==> src/rtl/mem_arbiter_pkg.sv <==
// Shared widths, FSM state encoding and owner encoding for the memory arbiter.
package mem_arbiter_pkg;

    localparam int WORD_SIZE  = 16;
    localparam int FETCH_SIZE = 64;

    typedef enum logic [1:0] {
        ST_IDLE   = 2'd0,
        ST_ACCESS = 2'd1,
        ST_RESP   = 2'd2
    } arbState;

    localparam logic OWN_I = 1'b0;
    localparam logic OWN_D = 1'b1;

endpackage

==> src/rtl/mem_arbiter_arb_pick.sv <==
// Combinational grant decision between the I and D requesters.
// ARB_RR_EN selects round-robin; otherwise D has fixed priority over I.
module arb_pick
    import mem_arbiter_pkg::*;
(
    input  logic i_req,
    input  logic d_req,
    input  logic rr_last,
    output logic grant_d
);

`ifdef ARB_RR_EN
    // On a tie the side opposite the last owner wins; a lone requester always wins.
    assign grant_d = d_req && (!i_req || (rr_last == OWN_I));
`else
    logic unusedPickInputs;
    assign unusedPickInputs = i_req ^ rr_last;
    assign grant_d = d_req;
`endif

endmodule

==> src/rtl/mem_arbiter.sv <==
// Shares one memory port between the I-cache and D-cache, one line access at a time.
// Build option: define ARB_RR_EN for round-robin arbitration instead of D-over-I priority.
module mem_arbiter
    import mem_arbiter_pkg::*;
#(
    parameter int LATENCY = 4
) (
    input  logic                  clk,
    input  logic                  reset_n,
    input  logic                  i_req,
    input  logic                  i_write,
    input  logic [WORD_SIZE-1:0]  i_addr,
    input  logic [FETCH_SIZE-1:0] i_wdata,
    output logic                  i_ready,
    output logic [FETCH_SIZE-1:0] i_rdata,
    input  logic                  d_req,
    input  logic                  d_write,
    input  logic [WORD_SIZE-1:0]  d_addr,
    input  logic [FETCH_SIZE-1:0] d_wdata,
    output logic                  d_ready,
    output logic [FETCH_SIZE-1:0] d_rdata,
    output logic                  readM,
    output logic                  writeM,
    output logic [WORD_SIZE-1:0]  address,
    output logic [FETCH_SIZE-1:0] mem_wdata,
    input  logic [FETCH_SIZE-1:0] mem_rdata,
    output logic                  busy,
    output logic                  grant_d,
    output logic [1:0]            dbgState
);

    // Handshake: req is a level held until its ready; ready is a one-cycle
    // completion strobe and rdata is valid with it. Inputs are sampled only in IDLE.

    localparam logic [3:0] LAST_CNT = 4'(LATENCY - 1);

    arbState               state, nextState;
    logic [3:0]            cnt;
    logic                  owner, opWrite;
    logic [WORD_SIZE-1:0]  addrReg;
    logic [FETCH_SIZE-1:0] wdataReg, iRdataReg, dRdataReg;
    logic                  pickD, rrLast, anyReq, lastBeat;

    assign anyReq   = i_req || d_req;
    assign lastBeat = (cnt == LAST_CNT);

    arb_pick uPick (
        .i_req   (i_req),
        .d_req   (d_req),
        .rr_last (rrLast),
        .grant_d (pickD)
    );

`ifdef ARB_RR_EN
    always_ff @(posedge clk or negedge reset_n) begin
        if (!reset_n)
            rrLast <= OWN_I;
        else if (state == ST_IDLE && anyReq)
            rrLast <= pickD;
    end
`else
    assign rrLast = OWN_I;
`endif

    always_comb begin
        nextState = state;
        readM     = 1'b0;
        writeM    = 1'b0;
        i_ready   = 1'b0;
        d_ready   = 1'b0;
        busy      = 1'b0;
        case (state)
            ST_IDLE: begin
                if (anyReq) nextState = ST_ACCESS;
            end
            ST_ACCESS: begin
                busy   = 1'b1;
                readM  = !opWrite;
                writeM = opWrite;
                if (lastBeat) nextState = ST_RESP;
            end
            ST_RESP: begin
                busy      = 1'b1;
                i_ready   = (owner == OWN_I);
                d_ready   = (owner == OWN_D);
                nextState = ST_IDLE;
            end
            default: nextState = ST_IDLE;
        endcase
    end

    always_ff @(posedge clk or negedge reset_n) begin
        if (!reset_n) begin
            state     <= ST_IDLE;
            cnt       <= '0;
            owner     <= OWN_I;
            opWrite   <= 1'b0;
            addrReg   <= '0;
            wdataReg  <= '0;
            iRdataReg <= '0;
            dRdataReg <= '0;
        end else begin
            state <= nextState;
            case (state)
                ST_IDLE: begin
                    if (anyReq) begin
                        owner    <= pickD;
                        opWrite  <= pickD ? d_write : i_write;
                        addrReg  <= pickD ? d_addr  : i_addr;
                        wdataReg <= pickD ? d_wdata : i_wdata;
                        cnt      <= '0;
                    end
                end
                ST_ACCESS: begin
                    cnt <= cnt + 4'd1;
                    // Read data is taken on the edge that ends the last strobe cycle.
                    if (lastBeat && !opWrite) begin
                        if (owner == OWN_D)
                            dRdataReg <= mem_rdata;
                        else
                            iRdataReg <= mem_rdata;
                    end
                end
                default: ;
            endcase
        end
    end

    assign address   = addrReg;
    assign mem_wdata = wdataReg;
    assign i_rdata   = iRdataReg;
    assign d_rdata   = dRdataReg;
    assign grant_d   = owner;
    assign dbgState  = state;

endmodule

==> config.mk <==
export PLATFORM = ihp-sg13g2
export DESIGN_NAME = mem_arbiter
export DESIGN_NICKNAME = d
export VERILOG_FILES = /design/src/rtl/mem_arbiter_pkg.sv /design/src/rtl/mem_arbiter_arb_pick.sv /design/src/rtl/mem_arbiter.sv
export SDC_FILE = /design/constraint.sdc
export NUM_CORES = 1
export LEC_CHECK = 0
export BUFFER_PORTS_ARGS = -buffer_cell sg13g2_buf_2
export CAP_MARGIN = 15
export CORE_UTILIZATION = 44
export CTS_CLUSTER_SIZE = 8
export DETAILED_ROUTE_END_ITERATION = 8
export PLACE_DENSITY = 0.78
export REMOVE_ABC_BUFFERS = 1
export SETUP_SLACK_MARGIN = 0.2
export SYNTH_ARGS = -nofsm -noshare
export SYNTH_HDL_FRONTEND = slang
export SYNTH_SLANG_ARGS = --single-unit
==> constraint.sdc <==
create_clock -name clk -period 1 [get_ports clk]
set_input_delay 0.15 -clock clk [delete_from_list [all_inputs] [get_ports clk]]
set_output_delay 0.15 -clock clk [all_outputs]
set_load 0.01 [all_outputs]
## Yosys cells after proc, flatten, opt, wreduce, memory -nomap -nowiden

Index checks and enable logic that the tools add are counted.

- Bits in registers: 216
- Output and inout bits: 216
- Word-level logic and storage cells: 39

- Add/sub/neg operators: 1
- Equal/unequal tests: 5
- Multiplexer cells: 13
- Bitwise gates (word level): 1
- Reduce and logical (&&, ||, !) cells: 11

Operators with widths:

| kind | count |
|---|---|
| 2-to-1 mux 64 bit | 1 |
| 2-to-1 mux 16 bit | 1 |
| one-hot mux 4 bit (2 select lines) | 1 |
| 2-to-1 mux 1 bit | 6 |
| AND reduction 2 bit | 3 |
| AND reduction 3 bit | 2 |
| adder 4 x 1 -> 4 bit (second input constant) | 1 |
| == test 4 x 2 -> 1 bit (second input constant) | 1 |
| 2-to-1 mux 2 bit | 2 |
| 2-to-1 mux 4 bit | 1 |
| inequality test 2 bit (second input constant) | 2 |
| one-hot mux 2 bit (2 select lines) | 1 |
| == test 2 x 1 -> 1 bit (second input constant) | 1 |
| == test 2 bit (second input constant) | 1 |
| logical NOT 2 bit | 1 |
| nonzero test 2 bit | 1 |
| OR reduction 2 bit | 1 |
| logical AND 1 bit | 1 |
| logical NOT 1 bit | 1 |
| logical OR 1 bit | 1 |
| NOT 1 bit | 1 |

## Longest topological paths before layout

Gate-level depths: netlist (run 1).

- Depth after elaboration: 3
- Depth in mapped cells: 6
- Depth with buffers taken out: 3

## Cells and area by module

From an unflattened synthesis (run 1), not the netlist that was laid out.

- Cell total of the unflattened synthesis: 579
- Area, all modules: 16,863.0 sq um

By module, submodules not included:

| module | times used | cells each | area an instance (sq um) |
|---|---|---|---|
| mem_arbiter | 1 | 578 | 16,855.8 |
| arb_pick | 1 | 1 | 7.3 |

## Least setup slack after synthesis (run 1)

No wires, ideal clock.

- Kind: register -> register
- Start point: reg state[1], in the netlist dbgState[1]
- End point: reg dRdataReg[10], in the netlist d_rdata[10]
- Library setup time: 118 ps
- Arrival time: 981 ps
- Path slack: -99 ps
- Stages on the path, launching flop included: 7
- Buffers on the path: 3
- Clock period less this slack: 1,099 ps
- Cells stage by stage: dfrbpq_1 > buf_4 > nand2b_2 > or4_1 > buf_8 > buf_16 > mux2_1

- Word-level cells in the longest chain between the ends: 2

RTL lines:

| element | line | RTL |
|---|---|---|
| from (decl) | mem_arbiter.sv:37 | `arbState state, nextState;` |
| from (signal assigned) | mem_arbiter.sv:103 | `state <= nextState;` |
| == test 2 x 1 -> 1 bit | mem_arbiter.sv:104 | `case (state)` |
| AND reduction 3 bit (no source line) | n/a |  |
| to (signal assigned) | mem_arbiter.sv:119 | `dRdataReg <= mem_rdata;` |
| to (decl) | mem_arbiter.sv:41 | `logic [FETCH_SIZE-1:0] wdataReg, iRdataReg, dRdataReg;` |

No other way between the ends.
A chain may end at the register's enable or synchronous reset.

## Worst setup path after layout (run 1)

- Start point: reg cnt[2]
- End point: reg dRdataReg[0], in the netlist d_rdata[0]

- Word-level cells in the longest chain between the ends: 3

RTL lines:

| element | line | RTL |
|---|---|---|
| from (decl) | mem_arbiter.sv:38 | `logic [3:0] cnt;` |
| from (signal assigned) | mem_arbiter.sv:115 | `cnt <= cnt + 4'd1;` |
| == test 4 x 2 -> 1 bit | mem_arbiter.sv:45 | `assign lastBeat = (cnt == LAST_CNT);` |
| logical AND 1 bit | mem_arbiter.sv:117 | `if (lastBeat && !opWrite) begin` |
| AND reduction 3 bit (no source line) | n/a |  |

No other way between the ends.

==> qor.csv, run 1 <==
metric;value;unit
setup-tns-final;-23070;ps
wl_per_cell;35.5;um
fin_skew;7.69;ps
fmax;0.850;GHz
clkLatencyLatePin;300;ps
fillers;1561;
drc;0;
ctsHoldBuffers;0;
path_clk_slew;30;ps
cp.required;1170;ps
netlist_area;16900;sq um
htree_levels;2;
comb_power_share;29.3;%
violations;negative setup slack;
initial_utilization;44.9;%
grt_max_degree;9;
dieArea;53400;sq um
gr-total-overflow;0;
min_to;i_rdata[50];
hold_viol_final;0;
fin_crit_sh;118;%
path_class;reg2reg;
diodes;0;
drt_wl_total;42.2;mm
seq_area_frac_synth;62.5;%
drive_gt1_share;51.6;%
crit_fanout;7;
final-max-slew-violation-count;0;
layout_common_cells;buf_2, mux2_1, dfrbpq_1;
start_kind;flop;
cts_tree;built;
dr_total_vias;6538;
io-pin-count;446;
gp_congestion;0.647;
fin_util;67.1;%
p_leak;1070;nW
syn_area_per_cell;29.1;sq um
reg2reg_to;d_rdata[0];
hp-class;in2reg;
p_int;28.3;mW
die_height;231;um
p_per_area;1430;nW/um^2
maxCapViolCount;0;
p_clk_share;18.6;%
grtUsageTotal;9.83;%
core;37800;sq um
hold_start;mem_rdata[50];
setup_slack;-177;ps
dp_hpwl;34.2;mm
synth_seq_cells;216;
setup-violations-final;216;
arrival;1340;ps
max-slew-margin-rel;91.6;%
antenna_found_initial;0;
crit_path_end_kind;flop;
yosysUniqueCellTypes;23;
root_buffer;buf_8;
max_slew.worst_pin.slew;212;ps
rr_startpoint;cnt[2];
p_seq_share;52.1;%
drtPass1Iterations;4;
fin_crit;1180;ps
grt_pass1_wl;59.6;mm
nNetsFinal;1417;
worstRegToRegCells;6;
io_buffers;445;
drtIter0Drc;270;
cts_buffers;32;
dp.cells;1115;
taps;0;
ff_latch_area;10600;sq um
hold_depth;2;
p_sw;7.95;mW
rrSetupSlack;-180;ps
synthCells;582;
ys_warn_count;1;
cts.sinks;216;
fanout_violations;0;
grt_pass1_vias;7494;
final_cell_count_no_fill;1186;
clock_path_buffers;3;
max-vdd-ir-drop;25.5;mV
area_delta_synth_final;49.5;%
power;36.3;mW
mostFrequentLayoutCell;buf_2;
die_x;231;um
multiInputGateArea;5680;sq um
rsz0062_at_grt;true;
ant_nets;0;
fp-row-count;51;
status;finished, violations left;
viasPerCell;5.51;
p_sw_share;21.9;%
## worst max-delay path, stage by stage, from the launching register on
cell      delay (ps)
dfrbpq_1         170
nand3b_1         170
or4_1            270
buf_8            120
buf_16            90
buf_16            80
mux2_1           140
## logic make-up (layout without fill, tap and decap cells)
family | Yosys count | count (layout) | synth area share [%]
AO/OA/AOI/OAI | 10 | 10 | 0.557
multiplexers | 292 | 292 | 31.3
flip-flops | 216 | 216 | 62.5
buffers and inverters | 39 | 643 | 4.25
AND/OR/NAND/NOR | 25 | 25 | 1.42
## worst max-delay path by stage
| stage | cells after the start | end | start | slack (ps) |
|---|---|---|---|---|
| after floorplan | 3 | i_rdata[0] | dbgState[1] | -2030 |
| after global placement | 5 | i_rdata[36] | cnt[2] | -90 |
| after detailed placement | 6 | i_rdata[44] | cnt[2] | -340 |
| after CTS | 6 | d_rdata[52] | cnt[2] | -120 |
| after global routing | 6 | i_rdata[60] | cnt[2] | -210 |
| final | 6 | d_rdata[0] | cnt[2] | -180 |
## repair_timing
action / CTS / global route
setup endpoints to repair: 222 / 227
pin swaps: 6 / 9
setup buffers: 20 / 18
resized for setup: 97 / 55
## flip-flops by register name, summed over array words and instances (netlist names)
signal / count
dbgState: 2
mem_wdata: 64
cnt: 4
grant_d: 1
d_rdata: 64
address: 16
opWrite: 1
i_rdata: 64
## layout make-up
class	count	share of cell area [%]
sequential	216	41.9
multi-input combinational	327	22.4
clock buffer	33	5.48
inverter	4	0.136
timing repair buffer	606	30.1
## per-layer routing
layer / track usage [%] / routed length, um
Metal5: 0 / 0
Metal2: 20.2 / 19500
Metal3: 19.1 / 22500
Metal4: 0 / 228
## power by group through the flow
stage          registers [mW]  clock network, mW  logic [mW]
5_1_grt                  19.2               7.11        11.3
3_5_place_dp             18.9                  0        9.20
4_1_cts                  18.9               6.83        9.98
6_report                 18.9               6.75        10.6
2_1_floorplan            19.2                  0        3.50
3_3_place_gp             18.9                  0        9.01
## through the flow
stage / hold slack [ps] / instance area [sq um] / setup WS, ps
final: 52.4 / 25300 / -177
after CTS: 32.0 / 24600 / -120
after detailed placement: 309 / 21900 / -339
after global placement: 307 / 21900 / -94.4
after floorplan: 247 / 16200 / -2030
after global routing: 24.2 / 25300 / -209
## synth_stat cells
library cell	number	area [sq um]
a21o_1	1	12.7
a21oi_1	3	27.2
and2_1	2	18.1
buf_1	9	65.3
buf_16	6	272
buf_2	2	18.1
buf_4	9	131
buf_8	9	212
dfrbpq_1	216	10600
inv_1	4	21.8
mux2_1	292	5300
nand2_1	3	21.8
nand2b_1	1	9.07
nand2b_2	1	14.5
nand3b_1	1	12.7
nand4_1	1	10.9
nor2_1	5	36.3
nor2b_1	2	18.1
nor3_1	4	36.3
nor4_2	1	21.8
o21ai_1	6	54.4
or2_1	3	27.2
or4_1	1	14.5
(Power assumes the default switching activity.)
==> run 2: changes to the inputs <==
--- a/config.mk
+++ b/config.mk
@@ -5,12 +5,12 @@
 export SDC_FILE = /design/constraint.sdc
 export NUM_CORES = 1
 export LEC_CHECK = 0
-export BUFFER_PORTS_ARGS = -buffer_cell sg13g2_buf_2
 export CAP_MARGIN = 15
-export CORE_UTILIZATION = 44
+export CORE_UTILIZATION = 50
 export CTS_CLUSTER_SIZE = 8
 export DETAILED_ROUTE_END_ITERATION = 8
-export PLACE_DENSITY = 0.78
+export DONT_BUFFER_PORTS = 1
+export PLACE_DENSITY = 0.71
 export REMOVE_ABC_BUFFERS = 1
 export SETUP_SLACK_MARGIN = 0.2
 export SYNTH_ARGS = -nofsm -noshare
==> run 2 against run 1 <==
- the flow finishes with violations (negative hold slack, negative setup slack)
- critical path depth is the same
- register-to-register slack better by 30 ps
- worst setup slack improved by 32 ps
- design area shrank 15%
- cell count shrank 38%
- clock skew shrank 4.7 ps
- largest cell class unchanged
- clock power rose by 0.6%
- critical endpoint is now i_rdata[38]
- sequential share of layout area increased by 7.6 points
- wire length decreased by 11%
==> qor.csv, run 2 (synthesized netlist as in run 1, its figures left out) <==
metric;value;unit;change
io-pin-count;446;;unchanged
multiInputGateArea;5680;sq um;about the same
max-slew-margin-rel;87.0;%;-4.6 points
dp_hpwl;27.1;mm;-21%
arrival;1300;ps;-40 ps
drt_wl_total;37.4;mm;-11%
antenna_found_initial;0;;unchanged
cts.sinks;216;;unchanged
status;finished, violations left;;
gr-total-overflow;0;;unchanged
hold_slack;-27.9;ps;-80.3 ps
die_height;219;um;-5.3%
nNetsFinal;970;;-32%
fanout_violations;0;;unchanged
mostFrequentLayoutCell;mux2_1;;
path_class;reg2reg;;
rsz0062_at_grt;true;;
setup_slack;-145;ps;+31.7 ps
dieArea;48000;sq um;-10%
max_slew.worst_pin.slew;326;ps;+114 ps
htree_levels;2;;unchanged
path_cells;nand3b_1 -> nor4_2 -> buf_8 -> buf_16 -> buf_16 -> mux2_1;;
fin_crit_sh;114;%;-3.2 points
p_leak;1010;nW;-5.9%
cp_slowest_cell;mux2_1;;
power;33.2;mW;-8.5%
fin_crit;1140;ps;-31.7 ps
drc;0;;unchanged
final-max-slew-violation-count;0;;unchanged
drtPass1Iterations;4;;unchanged
setup-violations-final;167;;-23%
p_per_area;1550;nW/um^2;+8.2%
grt_pass1_vias;5834;;-22%
worstRegToRegCells;6;;unchanged
rrSetupSlack;-140;ps;+30 ps
grt_pass1_wl;52.1;mm;-13%
maxCapViolCount;0;;unchanged
clock_path_buffers;3;;unchanged
drtIter0Drc;276;;+2.2%
violations;negative hold slack, negative setup slack;;
fmax;0.873;GHz;+2.8%
initial_utilization;50.9;%;+6.0 points
diodes;0;;unchanged
ant_nets;0;;unchanged
ff_latch_area;10600;sq um;-0.12%
grtUsageTotal;9.71;%;-0.12 points
root_buffer;buf_8;;
taps;0;;unchanged
viasPerCell;7.05;;+28%
reg2reg_to;i_rdata[38];;
fp-row-count;48;;-5.9%
start_kind;flop;;
crit_path_end_kind;flop;;
hp-class;in2async;;
max-vdd-ir-drop;14.8;mV;-42%
area_delta_synth_final;26.4;%;
io_buffers;0;;-100%
clkLatencyLatePin;290;ps;about the same
gp_congestion;0.692;;+6.9%
cts_tree;built;;
die_x;219;um;-5.3%
cp_slowest_stage_delay;190;ps;-80 ps
layout_common_cells;mux2_1, dfrbpq_1, buf_16;;
fillers;1267;;-19%
cp.required;1160;ps;about the same
path_clk_slew;30;ps;about the same
grt_max_degree;217;;+208
fin_skew;3.00;ps;-4.69 ps
wl_per_cell;50.7;um;+43%
rr_startpoint;cnt[0];;
hold_viol_final;9;;+9
drive_gt1_share;16.5;%;-35 points
dr_total_vias;5211;;-20%
cts_buffers;32;;unchanged
setup-tns-final;-11060;ps;+12010 ps
core;33300;sq um;-12%
crit_fanout;8;;+1
crit_path_frequent_cell;buf_16;;
[run 2: changes by cell type in the layout (fill, tap and decap cells not counted), sizes merged]
| cell | delta |
|---|---|
| dlygate4sd3 | +65 |
| buf | -512 |
[run 2: layer usage]
metal	GRT usage, %	wire [um]	vias up
Metal1	-	-	2580
Metal2	21.6	18000	2593
Metal3	17.6	19200	38
Metal4	0	210	0
Metal5	0	0	-
[run 2: where the power goes]
part	internal, mW	total [mW]	switching, mW
Combinational	4.16	5.78	1.62
Sequential	17.4	20.6	3.23
Clock	4.41	6.79	2.37
[run 2: how the worst max path moves through the flow]
stage / start / to / slack [ps]
5_1_grt: cnt[0] / i_rdata[38] / -210
3_5_place_dp: cnt[1] / i_rdata[52] / -260
3_3_place_gp: cnt[2] / d_rdata[19] / -90
4_1_cts: cnt[2] / d_rdata[9] / -110
2_1_floorplan: dbgState[1] / i_rdata[0] / -2030
6_report: cnt[0] / i_rdata[38] / -140
[run 2: worst max-delay path: cells and delay by family, from the launching register on]
family | cells | cell delay (ps)
muxes | 1 | 190
and+or+nand+nor | 2 | 330
DFF | 1 | 180
buffers and inverters | 3 | 310
[run 2: final cells by class]
cell class / instances / area share (%)
repair buffers: 159 / 17.4
multi-input cells: 327 / 26.6
flip-flops and latches: 216 / 49.5
inverters: 4 / 0.110
clock buffers: 33 / 6.49
[run 2: timing repair]
| item | CTS | global route |
|---|---|---|
| setup buffers | 18 | 11 |
| endpoints found under the setup margin | 222 | 219 |
| gates resized for setup | 75 | 61 |
| pin swaps | 7 | 8 |
| endpoints found under the hold margin | 129 | 0 |
| hold buffers | 65 | 0 |
[run 2: metrics by stage]
step                      utilization, %  instances  area [sq um]  hold slack [ps]  setup slack [ps]
after floorplan                        -        547         16200              247             -2030
after CTS                           62.1        728         20700             37.9              -114
after global routing                64.3        739         21400             7.26              -207
after detailed placement            51.6        612         17200              281              -259
final                               64.3        739         21400            -27.9              -145
after global placement              51.5        611         17100              281             -90.8
